`config.mk`:
```
export PLATFORM = ihp-sg13g2
export DESIGN_NAME = uart_sim_bridge
export DESIGN_NICKNAME = d
export VERILOG_FILES = /design/src/rtl/uart_sim_pkg.sv /design/src/rtl/uart_sim_fifo.sv /design/src/rtl/uart_sim_bridge.sv
export SDC_FILE = /design/constraint.sdc
export NUM_CORES = 1
export LEC_CHECK = 0
export BUFFER_PORTS_ARGS = -buffer_cell sg13g2_buf_2
export CORE_MARGIN = 20
export CORE_UTILIZATION = 45
export CTS_CLUSTER_SIZE = 6
export DETAILED_ROUTE_END_ITERATION = 7
export PLACE_DENSITY = 0.65
export SYNTH_ARGS = -nofsm -noshare
export SYNTH_HDL_FRONTEND = slang
export SYNTH_HIERARCHICAL = 1
export SYNTH_SLANG_ARGS = --single-unit
```
`constraint.sdc`:
```
create_clock -name clock -period 4.16 [get_ports clock]
set_input_delay 0.832 -clock clock [delete_from_list [all_inputs] [get_ports clock]]
set_output_delay 0.832 -clock clock [all_outputs]
set_load 0.01 [all_outputs]
```
`src/rtl/uart_sim_pkg.sv`:
```
// Shared constants, state encodings and bit-period helper for the simulation UART bridge.
package uart_sim_pkg;

  localparam int unsigned FRAME_BITS = 10;
  localparam int unsigned DATA_BITS  = FRAME_BITS - 2;

  typedef enum logic [1:0] {
    TX_IDLE  = 2'd0,
    TX_START = 2'd1,
    TX_DATA  = 2'd2,
    TX_STOP  = 2'd3
  } tx_state_e;

  typedef enum logic [2:0] {
    RX_IDLE      = 3'd0,
    RX_START     = 3'd1,
    RX_DATA      = 3'd2,
    RX_STOP      = 3'd3,
    RX_WAIT_IDLE = 3'd4
  } rx_state_e;

  function automatic int unsigned calc_cpb(input int unsigned clk_hz, input int unsigned baud);
    return clk_hz / baud;
  endfunction

endpackage

```
`src/rtl/uart_sim_fifo.sv`:
```
// Synchronous show-ahead FIFO; pointers carry one extra wrap bit to tell full from empty.
module uart_sim_fifo #(
  parameter int unsigned WIDTH = 8,
  parameter int unsigned DEPTH = 16
) (
  input  logic             clk,
  input  logic             rst_n,
  input  logic             push_i,
  input  logic             pop_i,
  input  logic [WIDTH-1:0] data_i,
  output logic [WIDTH-1:0] data_o,
  output logic             empty_o,
  output logic             full_o
);

  localparam int unsigned ADDR_W = $clog2(DEPTH);
  localparam int unsigned PTR_W  = ADDR_W + 1;

  logic [PTR_W-1:0] wr_ptr_q, rd_ptr_q;
  logic [WIDTH-1:0] mem_q [DEPTH];
  logic             do_push, do_pop;

  assign empty_o = (wr_ptr_q == rd_ptr_q);
  assign full_o  = (wr_ptr_q[PTR_W-1] != rd_ptr_q[PTR_W-1]) &&
                   (wr_ptr_q[ADDR_W-1:0] == rd_ptr_q[ADDR_W-1:0]);
  assign do_pop  = pop_i && !empty_o;
  // A pop frees the head slot in the same cycle, so a full FIFO still accepts the push.
  assign do_push = push_i && (!full_o || do_pop);
  assign data_o  = mem_q[rd_ptr_q[ADDR_W-1:0]];

  always_ff @(posedge clk or negedge rst_n) begin
    if (!rst_n) begin
      wr_ptr_q <= '0;
      rd_ptr_q <= '0;
    end else begin
      if (do_push) wr_ptr_q <= wr_ptr_q + PTR_W'(1);
      if (do_pop)  rd_ptr_q <= rd_ptr_q + PTR_W'(1);
    end
  end

  always_ff @(posedge clk or negedge rst_n) begin
    if (!rst_n) begin
      for (int i = 0; i < int'(DEPTH); i++) mem_q[i] <= '0;
    end else if (do_push) begin
      mem_q[wr_ptr_q[ADDR_W-1:0]] <= data_i;
    end
  end

endmodule

```
`src/rtl/uart_sim_bridge.sv`:
```
// Simulation-side 8N1 UART: serializes host bytes to the SoC rx pin and
// deserializes the SoC tx pin into a show-ahead receive FIFO.
module uart_sim_bridge
  import uart_sim_pkg::*;
#(
  parameter int unsigned CLOCK_FREQUENCY = 50000000,
  parameter int unsigned UART_BAUD_RATE  = 9600,
  parameter int unsigned RX_FIFO_DEPTH   = 16
) (
  input  logic       clock,
  input  logic       reset,
  input  logic [7:0] host_tx_data,
  input  logic       host_tx_valid,
  output logic       host_tx_ready,
  output logic       soc_uart_rx,
  input  logic       soc_uart_tx,
  output logic [7:0] host_rx_data,
  output logic       host_rx_valid,
  input  logic       host_rx_ready,
  output logic       rx_overflow,
  output logic       rx_frame_error
);

  localparam int unsigned CPB   = calc_cpb(CLOCK_FREQUENCY, UART_BAUD_RATE);
  localparam int unsigned HALF  = CPB / 2;
  localparam int unsigned CNT_W = $clog2(CPB);
  localparam logic [CNT_W-1:0] BIT_END  = CNT_W'(CPB - 1);
  localparam logic [CNT_W-1:0] MID_END  = CNT_W'(HALF - 1);
  localparam logic [2:0]       LAST_BIT = 3'(DATA_BITS - 1);

  if (CPB < 4) begin : g_cpb_check
    $error("uart_sim_bridge: clocks per bit must be at least 4");
  end
  if (RX_FIFO_DEPTH < 2 || (RX_FIFO_DEPTH & (RX_FIFO_DEPTH - 1)) != 0) begin : g_depth_check
    $error("uart_sim_bridge: RX_FIFO_DEPTH must be a power of 2 and at least 2");
  end

  // ---------------- transmit path ----------------
  tx_state_e        tx_state_q, tx_state_d;
  logic [CNT_W-1:0] tx_cnt_q, tx_cnt_d;
  logic [2:0]       tx_bit_q, tx_bit_d;
  logic [7:0]       tx_shift_q, tx_shift_d;
  logic             tx_line_q, tx_line_d;
  logic             tx_ready_q;
  logic             tx_bit_end;

  assign tx_bit_end    = (tx_cnt_q == BIT_END);
  assign host_tx_ready = tx_ready_q;
  assign soc_uart_rx   = tx_line_q;

  // Line value is computed with the next state so each bit starts on the edge that enters it.
  always_comb begin
    tx_state_d = tx_state_q;
    tx_cnt_d   = tx_cnt_q;
    tx_bit_d   = tx_bit_q;
    tx_shift_d = tx_shift_q;
    tx_line_d  = tx_line_q;
    case (tx_state_q)
      TX_IDLE: begin
        tx_line_d = 1'b1;
        if (host_tx_valid) begin
          tx_state_d = TX_START;
          tx_shift_d = host_tx_data;
          tx_cnt_d   = '0;
          tx_line_d  = 1'b0;
        end
      end
      TX_START: begin
        tx_cnt_d = tx_cnt_q + CNT_W'(1);
        if (tx_bit_end) begin
          tx_state_d = TX_DATA;
          tx_cnt_d   = '0;
          tx_bit_d   = '0;
          tx_line_d  = tx_shift_q[0];
        end
      end
      TX_DATA: begin
        tx_cnt_d = tx_cnt_q + CNT_W'(1);
        if (tx_bit_end) begin
          tx_cnt_d = '0;
          if (tx_bit_q == LAST_BIT) begin
            tx_state_d = TX_STOP;
            tx_line_d  = 1'b1;
          end else begin
            tx_bit_d   = tx_bit_q + 3'd1;
            tx_shift_d = {1'b0, tx_shift_q[7:1]};
            tx_line_d  = tx_shift_q[1];
          end
        end
      end
      TX_STOP: begin
        tx_cnt_d = tx_cnt_q + CNT_W'(1);
        if (tx_bit_end) begin
          tx_state_d = TX_IDLE;
          tx_cnt_d   = '0;
        end
      end
      default: begin
        tx_state_d = TX_IDLE;
        tx_cnt_d   = '0;
        tx_line_d  = 1'b1;
      end
    endcase
  end

  always_ff @(posedge clock or negedge reset) begin
    if (!reset) begin
      tx_state_q <= TX_IDLE;
      tx_cnt_q   <= '0;
      tx_bit_q   <= '0;
      tx_shift_q <= '0;
      tx_line_q  <= 1'b1;
      tx_ready_q <= 1'b1;
    end else begin
      tx_state_q <= tx_state_d;
      tx_cnt_q   <= tx_cnt_d;
      tx_bit_q   <= tx_bit_d;
      tx_shift_q <= tx_shift_d;
      tx_line_q  <= tx_line_d;
      tx_ready_q <= (tx_state_d == TX_IDLE);
    end
  end

  // ---------------- receive path ----------------
  rx_state_e        rx_state_q, rx_state_d;
  logic [CNT_W-1:0] rx_cnt_q, rx_cnt_d;
  logic [2:0]       rx_bit_q, rx_bit_d;
  logic [7:0]       rx_shift_q, rx_shift_d;
  logic [1:0]       rx_sync_q;
  logic             rx_s;
  logic             ovf_q, ovf_d;
  logic             ferr_q, ferr_d;
  logic             rx_push, fifo_pop, fifo_empty, fifo_full;

  assign rx_s           = rx_sync_q[1];
  assign fifo_pop       = host_rx_ready && !fifo_empty;
  assign host_rx_valid  = !fifo_empty;
  assign rx_overflow    = ovf_q;
  assign rx_frame_error = ferr_q;

  always_comb begin
    rx_state_d = rx_state_q;
    rx_cnt_d   = rx_cnt_q;
    rx_bit_d   = rx_bit_q;
    rx_shift_d = rx_shift_q;
    ovf_d      = ovf_q;
    ferr_d     = ferr_q;
    rx_push    = 1'b0;
    case (rx_state_q)
      RX_IDLE: begin
        rx_cnt_d = '0;
        if (!rx_s) rx_state_d = RX_START;
      end
      RX_START: begin
        rx_cnt_d = rx_cnt_q + CNT_W'(1);
        if (rx_cnt_q == MID_END) begin
          rx_cnt_d   = '0;
          rx_bit_d   = '0;
          rx_state_d = rx_s ? RX_IDLE : RX_DATA;
        end
      end
      RX_DATA: begin
        rx_cnt_d = rx_cnt_q + CNT_W'(1);
        if (rx_cnt_q == BIT_END) begin
          rx_cnt_d   = '0;
          rx_shift_d = {rx_s, rx_shift_q[7:1]};
          rx_bit_d   = rx_bit_q + 3'd1;
          if (rx_bit_q == LAST_BIT) rx_state_d = RX_STOP;
        end
      end
      RX_STOP: begin
        rx_cnt_d = rx_cnt_q + CNT_W'(1);
        if (rx_cnt_q == BIT_END) begin
          rx_cnt_d = '0;
          if (rx_s) begin
            rx_state_d = RX_IDLE;
            if (!fifo_full || fifo_pop) rx_push = 1'b1;
            else                        ovf_d   = 1'b1;
          end else begin
            rx_state_d = RX_WAIT_IDLE;
            ferr_d     = 1'b1;
          end
        end
      end
      RX_WAIT_IDLE: begin
        rx_cnt_d = '0;
        if (rx_s) rx_state_d = RX_IDLE;
      end
      default: begin
        rx_state_d = RX_IDLE;
        rx_cnt_d   = '0;
      end
    endcase
  end

  always_ff @(posedge clock or negedge reset) begin
    if (!reset) begin
      rx_sync_q  <= 2'b11;
      rx_state_q <= RX_IDLE;
      rx_cnt_q   <= '0;
      rx_bit_q   <= '0;
      rx_shift_q <= '0;
      ovf_q      <= 1'b0;
      ferr_q     <= 1'b0;
    end else begin
      rx_sync_q  <= {rx_sync_q[0], soc_uart_tx};
      rx_state_q <= rx_state_d;
      rx_cnt_q   <= rx_cnt_d;
      rx_bit_q   <= rx_bit_d;
      rx_shift_q <= rx_shift_d;
      ovf_q      <= ovf_d;
      ferr_q     <= ferr_d;
    end
  end

  uart_sim_fifo #(
    .WIDTH(8),
    .DEPTH(RX_FIFO_DEPTH)
  ) u_rx_fifo (
    .clk    (clock),
    .rst_n  (reset),
    .push_i (rx_push),
    .pop_i  (fifo_pop),
    .data_i (rx_shift_q),
    .data_o (host_rx_data),
    .empty_o(fifo_empty),
    .full_o (fifo_full)
  );

endmodule
```
[Word-level counts from Yosys, hierarchy flattened]
Cells that the tools add are included.
Cells by class
  eq/ne operators: 25
  multiplexer cells: 47
  multiply operators: 0
  div/mod/pow operators: 0
  order comparisons: 3
  reductions and logical operators: 26
  shift operators: 0
  bitwise gates (word level): 4
  add/sub/neg operators: 6
Operators by type and width (count)
  bitwise mux 128 bit: 1
  two-way mux 13 bit: 4
  one-hot mux 13 bit (2 select lines): 2
  two-way mux 8 bit: 6
  two-way mux 3 bit: 12
  binary-select mux 8 bit (select 4 bit): 1
  demux 8 bit (select 4 bit): 1
  adder 13 x 1 -> 13 bit, second input constant: 2
  == test 13 bit, second input constant: 2
  inequality test 2 bit, second input constant: 10
  one-hot mux 8 bit (2 select lines): 1
  one-hot mux 3 bit (5 select lines): 1
  == test 13 x 12 -> 1 bit, second input constant: 1
  two-way mux 2 bit: 6
  one-hot mux 3 bit (2 select lines): 2
  AND reduction 4 bit: 3
  adder 5 x 1 -> 5 bit, second input constant: 2
  greater-or-equal comparator 5 bit, second input constant: 2
  NOT 4 -> 5 bit: 2
  == test 3 bit, second input constant: 3
  AND reduction 3 bit: 3
  two-way mux 1 bit: 8
  one-hot mux 2 bit (4 select lines): 1
  adder 3 x 1 -> 3 bit, second input constant: 2
  21 further kinds: 33
Word-level totals
  output and inout bits: 13
  memories kept: 0
  register bits after elaboration: 197
  bits in writable memories: 0
  bits in latches: 0
  ROM bits: 0

[Depth between registers and ports, before layout]
Gate-level depths: netlist of the first run.
  depth in word-level cells: 9
  depth in mapped cells: 15
  depth with buffers taken out: 10

[Modules after synthesis]
Netlist of the first run, hierarchy kept.
By module, submodules not included
  uart_sim_fifo: cells each 462, sequential area each 6760.5 sq um, area each 11965.4 sq um, times used 1
  uart_sim_bridge: cells each 319, sequential area each 2890.3 sq um, area each 5385.0 sq um, times used 1

[Least setup slack after synthesis of the first run]
No wires, ideal clock.
  kind: input to register
  from: input host_rx_ready
  to: register u_rx_fifo/mem_q[32] in the netlist's numbering
  stages on the path: 9
  library setup time: 122 ps
  arrival: 1995 ps
  slack: 2042 ps
  path through: nor2b_1 -> nor2b_1 -> nor2b_1 -> nor2b_1 -> buf_1 -> nand4_1 -> a21oi_1 -> buf_4 -> mux2_1
On the way
  cells in the longest elaborated chain, start to end: 7
Ends and longest elaborated chain
  start: declaration: line uart_sim_bridge.sv:19  | input logic host_rx_ready,
  logical AND 1 bit: line uart_sim_bridge.sv:136  | assign fifo_pop = host_rx_ready && !fifo_empty;
  logical OR 1 bit: line uart_sim_bridge.sv:177  | if (!fifo_full || fifo_pop) rx_push = 1'b1;
  two-way mux 1 bit: line uart_sim_bridge.sv:177
  two-way mux 1 bit: line uart_sim_bridge.sv:175  | if (rx_s) begin
  two-way mux 1 bit: line uart_sim_bridge.sv:173  | if (rx_cnt_q == BIT_END) begin
  two-way mux 1 bit: line uart_sim_bridge.sv:149  | case (rx_state_q)
  net rx_push: line uart_sim_bridge.sv:133  | logic rx_push, fifo_pop, fifo_empty, fifo_full;
  logical AND 1 bit: line uart_sim_fifo.sv:28  | assign do_push = push_i && (!full_o || do_pop);
  end signal: indexed assignment: line uart_sim_fifo.sv:45  | mem_q[wr_ptr_q[ADDR_W-1:0]] <= data_i;
  end: declaration: line uart_sim_fifo.sv:20  | logic [WIDTH-1:0] mem_q [DEPTH];
The timed path passes the listed nets, and every way through them passes these cells.
A chain may end at the register's enable or synchronous reset.

[Final worst setup path of the first run]
  from: register u_rx_fifo.rd_ptr_q[0]
  to: output host_rx_data[4]
On the way
  cells in the longest elaborated chain, start to end: 4
Ends and longest elaborated chain
  start: declaration: line uart_sim_fifo.sv:19  | logic [PTR_W-1:0] wr_ptr_q, rd_ptr_q;
  start signal: assignment: line uart_sim_fifo.sv:37  | if (do_pop) rd_ptr_q <= rd_ptr_q + PTR_W'(1);
  NOT 4 -> 5 bit (not written as such): line uart_sim_fifo.sv:29  | assign data_o = mem_q[rd_ptr_q[ADDR_W-1:0]];
  binary-select mux 8 bit (select 4 bit): line uart_sim_fifo.sv:29
  two-way mux 8 bit (not written as such) (2 in a row): line uart_sim_fifo.sv:29
  end: declaration: line uart_sim_bridge.sv:17  | output logic [7:0] host_rx_data,
Every way passes these cells. The select of a mux whose other input is x is not followed.

==> results.md, run 1 <==
Yosys:
- The most instantiated flip-flop cell in the synthesis netlist is sg13g2_dfrbpq_1.
- The post-synthesis net count is 794.
- By area the synthesized netlist is led by sg13g2_dfrbpq_1 (56%), sg13g2_mux2_1 (14%), sg13g2_mux4_1 (7.0%).
- The part of the Yosys area used for sequential elements is 0.556.
- The share of the synthesized netlist area taken by xor and xnor gates is 0.0234.
- The synthesized flop and latch total is 197.
- The warning count from the yosys run is 4.
- By area, the combinational part of the netlist is dominated by multiplexers.
- The count of unique library cells instantiated by Yosys is 31.
- After synthesis, the share of cell area in mux cells is 0.215.
- The post-synthesis compound-gate area fraction is 0.0655.
- Of the total synthesized cell area, the portion taken by AND, OR, NAND and NOR gates is 0.0943.
- The share of the synthesized area in the top cell type is 0.556.
- The synthesized design spends more area on one cell type than any other, namely sg13g2_dfrbpq_1.
- Each instance of the synthesized netlist takes up on average 22.2 sq um.
- The mapped cell area is 17400 sq um.
- Synthesis produced a netlist whose cell count is 781.

Setup path:
- The critical path capture point type is a primary output.
- For the worst setup path, the data arrival time is 2140 ps.
- The critical path data required time is 3330 ps.
- The top fanout value on the critical path is 8.
- The kind of start point of the critical path is a register.
- The critical path is of the reg -> out type.

Clock network:
- The clock slew at the register clock pins of the worst setup and hold paths is 30 ps.
- Clock tree synthesis inserted a total of 49 buffers.
- TritonCTS built the clock tree.
- The clock tree synthesis step divided the H-tree into 5 levels.
- The post-CTS setup buffer count is 0.
- The root buffer selected by CTS is sg13g2_buf_8.
- The number of hold-repair buffers added at the cts stage is 0.
- The clock network latency to the later pin of the worst-skew pair is 380 ps.
- The maximum count of clock buffers along a single path is 3.
- Gates resized during post-CTS repair numbered 0.
- The clock drives 197 sinks.

Cells and area:
- The multi-input logic area is 6900 sq um.
- The top cell types in the final layout, fill and taps aside, are sg13g2_dfrbpq_1 (197), sg13g2_mux2_1 (138), sg13g2_buf_1 (85).
- The final layout contains 891 nets.
- The footprint of the flip-flops and latches is 9650 sq um.
- The most common cell after layout, fill and taps aside is sg13g2_dfrbpq_1.
- Once layout is complete, the utilization of the core stands at 0.505.
- Once layout is complete, the cells apart from fillers number 881.
- The number of filler instances in the final layout is 2016.
- Compared with the post-synthesis result, the final layout area differs by 9.98%.
- In the final layout, the share of cells above drive strength 1 is 0.0897.
- The number of antenna diodes in the final layout is 0.

Placed design:
- Detailed placement ended at an HPWL of 21.1 mm.
- The placed instance count is 827.
- The congestion estimate from routability-driven global placement came to 0.483.
- During placement, the flow inserted port buffers numbering 25.

Global routing:
- For this run, the total global-route usage over all layers was measured as 0.0704.
- Entering global routing, the biggest net connects 17 pins.
- The first global-routing pass estimated 46.0 mm of wire.
- The number of antenna violations at the first check in global routing is 0.
- After global routing the overflow that remains totals 0.
- The number of global-route vias before repair is 6652.

Hold path:
- The path class of the tightest hold or removal check is reg -> reg.

Flow run:
- The tool flagged a number of max-cap violations equal to 0.

Timing:
- The number of hold violations in the final report is 0.
- Setup repair after global routing left no endpoint under its margin.
- Static timing analysis puts the maximum clock frequency at 0.337 GHz.
- The setup clock skew after layout is 8.40 ps.
- The final number of max-transition violations is 0.
- Subtracting the final worst setup slack from the clock period gives 2970 ps.
- Headroom to the max-slew limit came out at 0.738.
- At the pin with the least slew margin, the transition time is 658 ps.
- Setup violations remaining at the end of the flow were counted as 0.
- Of the available clock period, the critical path in the final layout requires 0.714.
- Summed over all failing endpoints, the final setup total negative slack is 0 ps.
- The number of max-fanout violations in the final report is 1.

Floorplanning:
- The well tap count is 0.
- In this run the vertical extent of the chip is 236 um.
- In this run the core area contains 51 standard-cell rows.
- The top-level port count is 26.
- The horizontal extent of the die is 236 um.
- The die covers 55900 sq um.
- For this configuration, the core starts out at a cell density of 0.460.
- After floorplanning, the core was sized to cover 37800 sq um.

Pwr:
- In this run the static leakage power is 1290 nW.
- The power per cell area is 274 nW/um^2.
- The maximum vdd drop is 6250 uV.

Drt:
- The routed wirelength normalized by instance count is 33.1 um.
- The first detailed-routing pass ran for 5 iterations.
- The sum of routed wire length over all layers is 29.1 mm.
- Dividing the detail-routed via count by the number of cells gives 7.22.
- The detailed-route via count is 6362.
- The DRC marker count from the first detailed-route iteration is 298.
- For this run, design rule violations remaining after detail routing come to 0.
- The post-detailed-route count of antenna-violating nets is 0.

Outcome:
- The checks that failed: fanout limit.
- The flow ran to the end, but the final reports show violations.
==> path summary, 6_finish.rpt <==
check | startpoint | endpoint | slack [ps] | cells past startpoint
worst min-delay path | rx_sync_q[0]$_DFF_PN1_ | rx_sync_q[1]$_DFF_PN1_ | 200 | 0
min in group asynchronous | reset | u_rx_fifo/mem_q[71]$_DFFE_PN0P_ | 680 | 1
worst max-delay path | u_rx_fifo/rd_ptr_q[0]$_DFFE_PN0P_ | host_rx_data[4] | 1190 | 6
worst max register to register | rx_cnt_q[2]$_DFF_PN0_ | u_rx_fifo/mem_q[47]$_DFFE_PN0P_ | 1200 | 9
max in group asynchronous | reset | u_rx_fifo/mem_q[33]$_DFFE_PN0P_ | 2290 | 6
worst min register to register | rx_sync_q[0]$_DFF_PN1_ | rx_sync_q[1]$_DFF_PN1_ | 200 | 0
==> Yosys cell counts (13+ instances only) <==
master / instances
sg13g2_dfrbpq_1: 197
sg13g2_nor2b_1: 13
sg13g2_nand2_1: 33
sg13g2_a22oi_1: 20
sg13g2_nor2_1: 33
sg13g2_mux2_1: 138
sg13g2_o21ai_1: 34
sg13g2_buf_1: 31
sg13g2_nand4_1: 14
sg13g2_xor2_1: 16
sg13g2_a21o_1: 14
sg13g2_buf_4: 22
sg13g2_mux4_1: 32
sg13g2_nand3_1: 30
sg13g2_inv_1: 28
sg13g2_a21oi_1: 43
==> layer usage <==
metal | share of wire | wire (um) | global-route usage
Metal2 | 0.54 | 15600 | 0.177
Metal3 | 0.43 | 12600 | 0.110
Metal4 | 0.032 | 930 | 0.00212
Metal5 | 0 | 0 | 0
==> registers in the layout, indices dropped and copies added, names as in the netlist <==
name and flops:
u_rx_fifo/mem_q 128, rx_cnt_q 13, tx_cnt_q 13, rx_shift_q 8, tx_shift_q 8, u_rx_fifo/rd_ptr_q 5, u_rx_fifo/wr_ptr_q 5, rx_bit_q 3
rx_state_q 3, tx_bit_q 3, rx_sync_q 2, tx_state_q 2, host_tx_ready 1, rx_frame_error 1, rx_overflow 1, soc_uart_rx 1
==> critical path, stage by stage (launching register included) <==
cell and delay [ps]:
sg13g2_dfrbpq_1 360, sg13g2_buf_1 320, sg13g2_buf_1 410, sg13g2_mux4_1 340, sg13g2_a22oi_1 130, sg13g2_nand2_1 100
sg13g2_buf_2 100
==> cell families after synthesis <==
kind of cell,Yosys count
AOI/OAI and AO/OA,114
xor gates and xnor gates,28
buffers and inverters,92
DFF,197
muxes,170
and+or+nand+nor,180
==> layout make-up <==
cell class	instances	share of cell area
clock inverter	5	0.00143
inverter	28	0.00799
sequential	197	0.506
clock buffer	49	0.0788
timing repair buffer	110	0.0442
multi-input combinational	492	0.362
==> power by group <==
part,switching [mW],internal (mW)
clock network,0.567,1.14
logic,0.297,0.435
registers,0.0880,2.69
==> per-stage QoR <==
stage | hold WS [ps] | setup WS [ps] | total power, mW | instance area (sq um)
final | 195 | 1190 | 5.23 | 19100
after global routing | 197 | 936 | 5.38 | 19100
after CTS | 195 | 1150 | 5.25 | 19100
after detailed placement | 190 | 1250 | 3.54 | 17600
after global placement | 185 | 1320 | 3.51 | 17600
after floorplan | 184 | 2040 | 3.39 | 17400
(Power assumes the default switching activity.)
==> run 2: changes to the inputs <==
- PLACE_DENSITY: 0.65 -> 0.67
- clock period: 4.16 -> 2.5 ns (I/O delays scaled with it)
==> run 2 against run 1 <==
- the flow still finishes with violations (fanout limit)
- global-route usage fell by 0.36 points
- sequential share of layout area fell by 0.39 points
- die area did not move
- critical path depth did not move
- first-iteration DRC count fell by 18%
- hold slack got worse by 2.2 ps
- design area rose by 0.77%
- worst setup slack got worse by 970 ps
- cell count rose by 1.8%
- wire length fell by 5.9%
- register-to-register slack got worse by 950 ps
- non-clock buffer count rose by 16
- critical path type unchanged
- critical endpoint is now host_rx_data[1]
- highest routed layer unchanged
==> results.md, run 2 (synthesis gave the netlist of run 1 again) <==
Outcome:
- The flow ran to the end, but the final reports show violations.
- The final reports fail on fanout limit.

Pwr:
- The part of the total power dissipated in the clock network is 0.329 (about the same).
- The power after layout was 8.69 mW (+66%).
- The internal power consumption is 7.11 mW (+66%).
- The switching share of power came to 0.181 (-0.000891).
- The maximum vdd drop is 5930 uV (-5.2%).
- The sequential share of power came to 0.533 (about the same).
- The power per cell area is 452 nW/um^2 (+65%).
- The combinational share of power is 0.138 (-0.002).
- The switching power came to 1.57 mW (+65%).
- The static leakage is 1280 nW (-1.1%).

Global routing:
- The Metal3 track utilization from global routing is 0.116 (+0.00525).
- The number of global-route vias before repair came to 6536 (-1.7%).
- The residual overflow from global routing was 0 (unchanged).
- The first-pass GRT wire length is 43.8 mm (-4.8%).
- The largest net degree at the start of global routing was 17 (unchanged).
- The number of antenna violations at the first check in global routing is 0 (unchanged).
- The Metal2 capacity usage during global routing is 0.156 (-0.0208).
- The layer with the highest usage is Metal2.
- The global-route usage over all layers is 0.0669 (-0.00358).
- The Metal4 global-route usage is 0 (-0.00212).

Placed design:
- The placed instance count is 843 (+1.9%).
- The post-placement setup slack is 150 ps (-1100 ps).
- The half-perimeter wire length after placement is 19.8 mm (-5.8%).
- The final RePlAce weighted congestion came to 0.485 (+0.56%).
- The count of buffers inserted at the top-level ports is 25 (unchanged).

Cells and area:
- The proportion of layout cells with a drive suffix above 1 is 0.0992 (+0.00955).
- The filler-free cell count of the finished design is 897 (+1.8%).
- The antenna cell count is 0 (unchanged).
- In the final layout, the registers with the most flip-flops are u_rx_fifo/mem_q: 128 flops, rx_cnt_q: 13 flops, tx_cnt_q: 13 flops.
- The count of nets after finishing is 907 (+1.8%).
- In the layout the commonest cells are sg13g2_dfrbpq_1 (197), sg13g2_mux2_1 (138), sg13g2_buf_1 (93).
- The number of filler instances in the final layout came to 2022 (+0.30%).
- The number of flip-flops in the largest register came to 128 (unchanged).
- The register with the highest flop count is u_rx_fifo/mem_q.
- Relative to the synthesized area, the layout overhead comes to 10.8%.
- The most common cell after layout, fill and taps aside is sg13g2_dfrbpq_1.

Setup path:
- The endpoint of the lowest-slack register-to-register path is u_rx_fifo/mem_q[5]$_DFFE_PN0P_.
- The critical path data required time is 2000 ps (-1330 ps).
- The critical register-to-register path startpoint is rx_cnt_q[2]$_DFF_PN0_.
- The worst setup path is launched from a register.
- The number of cells on the worst reg-to-reg path is 11 (+2).
- The setup slack of the worst register-to-register path is 250 ps (-950 ps).
- The top fanout value on the critical path is 8 (unchanged).
- STA classifies the critical path endpoint as a primary output.
- The classification of the worst setup path is reg -> out.
- The critical path arrival was 1780 ps (-360 ps).

Timing:
- The number of max-fanout violations in the final report is 1 (unchanged).
- The final number of max-transition violations is 0 (unchanged).
- The transition time of the tightest slew-check pin came to 423 ps (-235 ps).
- The final sum of negative setup slack was 0 ps (unchanged).
- The portion of the clock cycle consumed by the worst path in the final layout is 0.911.
- The setup clock skew after layout is 9.68 ps (+1.28 ps).
- The worst setup margin came to 221 ps (-970 ps).
- The worst slew slack as a fraction of its limit was 0.831 (+0.0939).
- Setup repair after global routing left no endpoint under its margin.
- The number of hold violations in the final report is 0 (unchanged).
- Based on the critical path, the design can be clocked at up to 0.439 GHz.
- The setup-violating endpoint count in the final report was 0 (unchanged).
- The worst hold slack across all endpoints came to 193 ps (-2.23 ps).
- The routed design could run at a clock period as short as 2280 ps.

Drt:
- The number of search-and-repair iterations in the first detailed-routing pass came to 4 (-1).
- The sum of routed wire length over all layers is 27.4 mm (-5.9%).
- The remaining routing DRC violations came to 0 (unchanged).
- The via density per instance is 6.76 (-6.4%).
- The post-detailed-route count of antenna-violating nets is 0 (unchanged).
- The routed wirelength normalized by instance count came to 30.6 um (-7.5%).
- The DRC marker count from the first detailed-route iteration is 244 (-18%).
- The detailed-route via count was 6064 (-4.7%).

Floorplanning:
- The standard cell core area came to 37800 sq um (unchanged).
- The horizontal extent of the die is 236 um (unchanged).
- The well tap count was 0 (unchanged).
- The top-level port count was 26 (unchanged).
- The site row count came to 51 (unchanged).
- The die height is 236 um (unchanged).
- The effective utilization at floorplan is 0.460 (unchanged).
- The die footprint is 55900 sq um (unchanged).

Clock network:
- The TritonCTS sink count is 197 (unchanged).
- The root buffer selected by CTS is sg13g2_buf_8.
- The clock network latency to the later pin of the worst-skew pair is 380 ps (about the same).
- The maximum count of clock buffers along a single path was 3 (unchanged).
- The number of buffers added by the clock tree synthesis step came to 49 (unchanged).
- The clock slew at the register clock pins of the worst setup and hold paths is 30 ps (about the same).
- The number of hold-repair buffers added at the cts stage was 0 (unchanged).
- The total number of H-tree levels was 5 (unchanged).
- The CTS tree is built.

Hold path:
- The worst hold path terminates at rx_sync_q[1]$_DFF_PN1_.
- The start point of the worst hold path is rx_sync_q[0]$_DFF_PN1_.
- The class of the tightest hold or removal check is reg -> reg.
- The number of cells on the worst hold path was 0 (unchanged).

Flow run:
- The number of violations of the max-capacitance limit was 0 (unchanged).
[run 2: cell count changes in the layout (fill, tap and decap cells not counted), sizes merged]
cell  previous run  this run
buf            159       175
[run 2: worst max path at each step]
stage,from,end,slack (ps),depth (start not counted)
after floorplan,u_rx_fifo/rd_ptr_q[0]$_DFFE_PN0P_,u_rx_fifo/mem_q[32]$_DFFE_PN0P_,410,15
after global placement,rx_cnt_q[2]$_DFF_PN0_,u_rx_fifo/mem_q[37]$_DFFE_PN0P_,250,10
after detailed placement,rx_cnt_q[2]$_DFF_PN0_,u_rx_fifo/mem_q[37]$_DFFE_PN0P_,150,10
after CTS,u_rx_fifo/rd_ptr_q[0]$_DFFE_PN0P_,host_rx_data[4],1,6
after global routing,rx_cnt_q[2]$_DFF_PN0_,u_rx_fifo/mem_q[2]$_DFFE_PN0P_,30,11
final,u_rx_fifo/rd_ptr_q[0]$_DFFE_PN0P_,host_rx_data[1],220,6
[run 2: power by group through the flow]
stage,clock (mW),sequential [mW],combinational [mW]
4_1_cts,2.88,4.63,1.20
6_report,2.86,4.63,1.20
3_5_place_dp,0,4.67,1.20
3_3_place_gp,0,4.67,1.19
2_1_floorplan,0,4.60,1.03
5_1_grt,3.02,4.65,1.28
[run 2: cell type report]
| type | count | area, sq um | area share |
|---|---|---|---|
| multi-input combinational | 492 | 6910 | 0.360 |
| sequential | 197 | 9650 | 0.502 |
| inverter | 28 | 152 | 0.00793 |
| timing repair buffer | 126 | 980 | 0.0510 |
| clock inverter | 5 | 27.2 | 0.00142 |
| clock buffer | 49 | 1500 | 0.0782 |
[run 2: worst max-delay path: stages, from the launching register on]
cell and delay, ps:
sg13g2_dfrbpq_1 270, sg13g2_buf_2 250, sg13g2_buf_1 230, sg13g2_mux4_1 290, sg13g2_a22oi_1 160, sg13g2_nand2_1 90, sg13g2_buf_2 100
[run 2: repair_timing]
action                                  4_1_cts  5_1_grt
endpoints found under the setup margin        0       53
resized for setup                             0        4
setup buffers                                 0        0
[run 2: per-layer routing]
metal	share of wire	routed length (um)
Metal5	0	0
Metal4	0.0070	193
Metal3	0.48	13000
Metal2	0.52	14200
[run 2: metrics by stage]
stage               utilization  cell area, sq um
floorplan                     -             17400
global placement          0.468             17700
detailed placement        0.468             17700
CTS                       0.509             19200
global route              0.509             19200
finish                    0.509             19200
==> run 3: changes to the inputs <==
- BUFFER_PORTS_ARGS: -buffer_cell sg13g2_buf_2 -> -buffer_cell sg13g2_buf_4
==> run 3 against run 2 <==
- the run still ends with fanout limit unresolved
- combinational power grew 3%
- clock skew increased by 2.6 ps
- wire length is 6.1% higher
- largest cell class unchanged
- sequential power hardly changed
- worst setup slack got worse by 98 ps
- register-to-register slack worse by 40 ps
- first-iteration DRC count up 41%
- sequential cell count stayed put
- design area grew 0.76%
- non-clock buffer count grew 4
- power is 0.21% higher
==> results.md, run 3 (synthesis gave the netlist of run 1 again) <==
Outcome:
- The run finished, with violations left.
- The checks that failed: fanout limit.

Global routing:
- The first-pass GRT wire length is 46.2 mm (+5.6%).
- The number of global-route vias before repair is 6691 (+2.4%).
- The largest net degree at the start of global routing is 17 (unchanged).
- The number of antenna violations at the first check in global routing is 0 (unchanged).
- The global-route usage over all layers is 0.0703 (+0.00339).
- The residual overflow from global routing is 0 (unchanged).

Setup path:
- The setup slack of the worst register-to-register path is 210 ps (-40 ps).
- The total stage count of the critical path is 7 (+1).
- The stage delay of the slowest cell on the critical path is 290 ps (about the same).
- The critical path arrival was 1880 ps (+100 ps).
- The signal on the critical path passes through buf_1 -> buf_1 -> buf_2 -> mux4_1 -> a22oi_1 -> nand2_1 -> buf_4.
- The critical path data required time is 2000 ps (about the same).
- The last element of the critical path is host_rx_data[1].
- The kind of start point of the critical path is a register.
- The critical path capture point type is a primary output.
- The start point of the critical path is u_rx_fifo/rd_ptr_q[1]$_DFFE_PN0P_.
- The classification of the worst setup path is reg -> out.
- The cell class contributing the biggest share of worst-path delay is buffers and inverters.
- The critical register-to-register path startpoint is rx_cnt_q[2]$_DFF_PN0_.
- The top fanout value on the critical path is 8 (unchanged).
- The combined buffer and inverter count along the critical path came to 4 (+1).
- The endpoint identified for the worst register-to-register timing path is u_rx_fifo/mem_q[7]$_DFFE_PN0P_.
- In this design, the critical path's most frequently occurring cell is sg13g2_buf_1.
- The critical-path cell with the highest stage delay is sg13g2_buf_1.
- The number of cells on the worst reg-to-reg path is 10 (-1).

Clock network:
- The CTS tree is built.
- The number of buffers added by the clock tree synthesis step is 49 (unchanged).
- The clock network latency to the later pin of the worst-skew pair is 380 ps (about the same).
- The total number of H-tree levels was 5 (unchanged).
- The maximum count of clock buffers along a single path is 3 (unchanged).
- The clock slew at the register clock pins of the worst setup and hold paths is 30 ps (about the same).
- The post-CTS setup buffer count is 0 (unchanged).
- The tree is rooted in a sg13g2_buf_8.
- The TritonCTS sink count is 197 (unchanged).
- The number of hold-repair buffers added at the cts stage is 0 (unchanged).

Pwr:
- The static leakage came to 1280 nW (+0.34%).
- The switching power is 1.58 mW (+0.53%).
- The part of the total power dissipated in the clock network was 0.327 (-0.002).
- The internal power consumption is 7.12 mW (+0.13%).
- The power per cell area came to 449 nW/um^2 (-0.55%).
- The combinational share of power is 0.142 (+0.004).
- The sequential share of power came to 0.531 (-0.002).
- The switching share of power came to 0.182 (+0.000579).
- The maximum vdd drop came to 7380 uV (+25%).

Timing:
- The worst slew slack as a fraction of its limit is 0.806 (-0.0256).
- The setup-violating endpoint count in the final report is 0 (unchanged).
- The final sum of negative setup slack was 0 ps (unchanged).
- The clock period minus final worst setup slack is 2380 ps (+97.6 ps).
- The fmax is 0.421 GHz (-4.1%).
- The setup clock skew after layout is 12.3 ps (+2.57 ps).
- The worst hold slack across all endpoints is 199 ps (+6.29 ps).
- The portion of the clock cycle consumed by the worst path in the final layout is 0.950 (+0.0390).
- The number of max-fanout violations in the final report is 1 (unchanged).
- Setup repair after global routing left no endpoint under its margin.
- The number of hold violations in the final report was 0 (unchanged).
- The final number of max-transition violations is 0 (unchanged).
- The transition time of the tightest slew-check pin was 487 ps (+64.1 ps).

Drt:
- The via density per instance is 7.07 (+4.5%).
- The post-route Metal2 wirelength was 15.8 mm (+11%).
- The total length of routed Metal4 wires was 637 um (+230%).
- The sum of routed wire length over all layers is 29.1 mm (+6.1%).
- The post-detailed-route count of antenna-violating nets is 0 (unchanged).
- The DRC marker count from the first detailed-route iteration is 344 (+41%).
- The number of search-and-repair iterations in the first detailed-routing pass is 5 (+1).
- The remaining routing DRC violations is 0 (unchanged).
- The detailed router used layers up to and including Metal5.
- The detailed-route via count is 6366 (+5.0%).
- The routed wirelength normalized by instance count is 32.3 um (+5.7%).
- The routed length on Metal3 is 12.7 mm (-2.8%).

Placed design:
- The count of buffers inserted at the top-level ports is 25 (unchanged).
- The cell area after placement came to 17800 sq um (+0.84%).
- The final RePlAce weighted congestion was 0.486 (+0.10%).
- The half-perimeter wire length after placement is 21.4 mm (+7.8%).

Cells and area:
- The growth of design area from synthesis to finish is 11.7%.
- The library cell used most frequently in the layout, excluding fill and tap cells, is sg13g2_dfrbpq_1.
- u_rx_fifo/mem_q holds more flip-flops than any other register.
- The largest registers in the layout are u_rx_fifo/mem_q: 128 flops, rx_cnt_q: 13 flops, tx_cnt_q: 13 flops.
- The number of filler instances in the final layout was 1970 (-2.6%).
- The library cells used most frequently in the layout, excluding fill and tap cells, are sg13g2_dfrbpq_1 (197), sg13g2_mux2_1 (138), sg13g2_buf_1 (101).
- The proportion of layout cells with a drive suffix above 1 was 0.0932 (-0.00599).
- The number of flip-flops in the largest register is 128 (unchanged).
- The antenna cell count was 0 (unchanged).
- The post-route standard cell area excluding fillers is 19400 sq um (+0.76%).
- The count of nets after finishing is 911 (+0.44%).

Floorplanning:
- The effective utilization at floorplan is 0.460 (unchanged).
- The die footprint is 55900 sq um (unchanged).
- The standard cell core area is 37800 sq um (unchanged).
- The top-level port count is 26 (unchanged).
- The well tap count is 0 (unchanged).
- The die height is 236 um (unchanged).
- The horizontal extent of the die came to 236 um (unchanged).
- The site row count is 51 (unchanged).

Flow run:
- The number of violations of the max-capacitance limit was 0 (unchanged).

Hold path:
- The class of the tightest hold or removal check is reg -> reg.
[run 3: cell count changes in the layout (fill, tap and decap cells not counted), sizes merged]
cell	before	now
buf	175	179
[run 3: cell type report]
cell class / count / area, sq um / area share
flip-flops and latches: 197 / 9650 / 0.498
repair buffers: 130 / 1130 / 0.0584
multi-input cells: 492 / 6910 / 0.357
inverters: 28 / 152 / 0.00787
clock inverters: 5 / 27.2 / 0.00140
clock buffers: 49 / 1500 / 0.0776
[run 3: how the worst min path moves through the flow]
stage | from | to | slack (ps) | cells after the start
5_1_grt | rx_sync_q[0]$_DFF_PN1_ | rx_sync_q[1]$_DFF_PN1_ | 210 | 0
6_report | rx_sync_q[0]$_DFF_PN1_ | rx_sync_q[1]$_DFF_PN1_ | 200 | 0
3_5_place_dp | rx_sync_q[0]$_DFF_PN1_ | rx_sync_q[1]$_DFF_PN1_ | 190 | 0
3_3_place_gp | rx_sync_q[0]$_DFF_PN1_ | rx_sync_q[1]$_DFF_PN1_ | 190 | 0
4_1_cts | rx_sync_q[0]$_DFF_PN1_ | rx_sync_q[1]$_DFF_PN1_ | 200 | 0
2_1_floorplan | rx_sync_q[0]$_DFF_PN1_ | rx_sync_q[1]$_DFF_PN1_ | 180 | 0
[run 3: per-layer routing]
layer	up-vias	track usage
Metal2	3005	0.178
Metal3	142	0.110
Metal4	2	0
Metal1	3217	-
Metal5	-	0
[run 3: stage by stage]
step                setup slack [ps]  std cells  power, mW   util
floorplan                        410        781       5.64      -
global placement                 241        847       5.87  0.472
detailed placement               134        847       5.89  0.472
CTS                             15.5        901       8.73  0.513
global route                    10.1        901       8.96  0.513
finish                           124        901       8.70  0.513
[run 3: power by group through the flow]
| stage | logic, mW | clock network, mW | registers, mW |
|---|---|---|---|
| finish | 1.24 | 2.85 | 4.62 |
| global route | 1.31 | 3.01 | 4.64 |
| CTS | 1.24 | 2.88 | 4.62 |
| detailed placement | 1.23 | 0 | 4.66 |
| global placement | 1.22 | 0 | 4.65 |
| floorplan | 1.03 | 0 | 4.60 |
[run 3: repair_timing]
item | 4_1_cts | 5_1_grt
resized for setup | 2 | 3
endpoints found under the hold margin | 0 | 0
endpoints found under the setup margin | 5 | 61
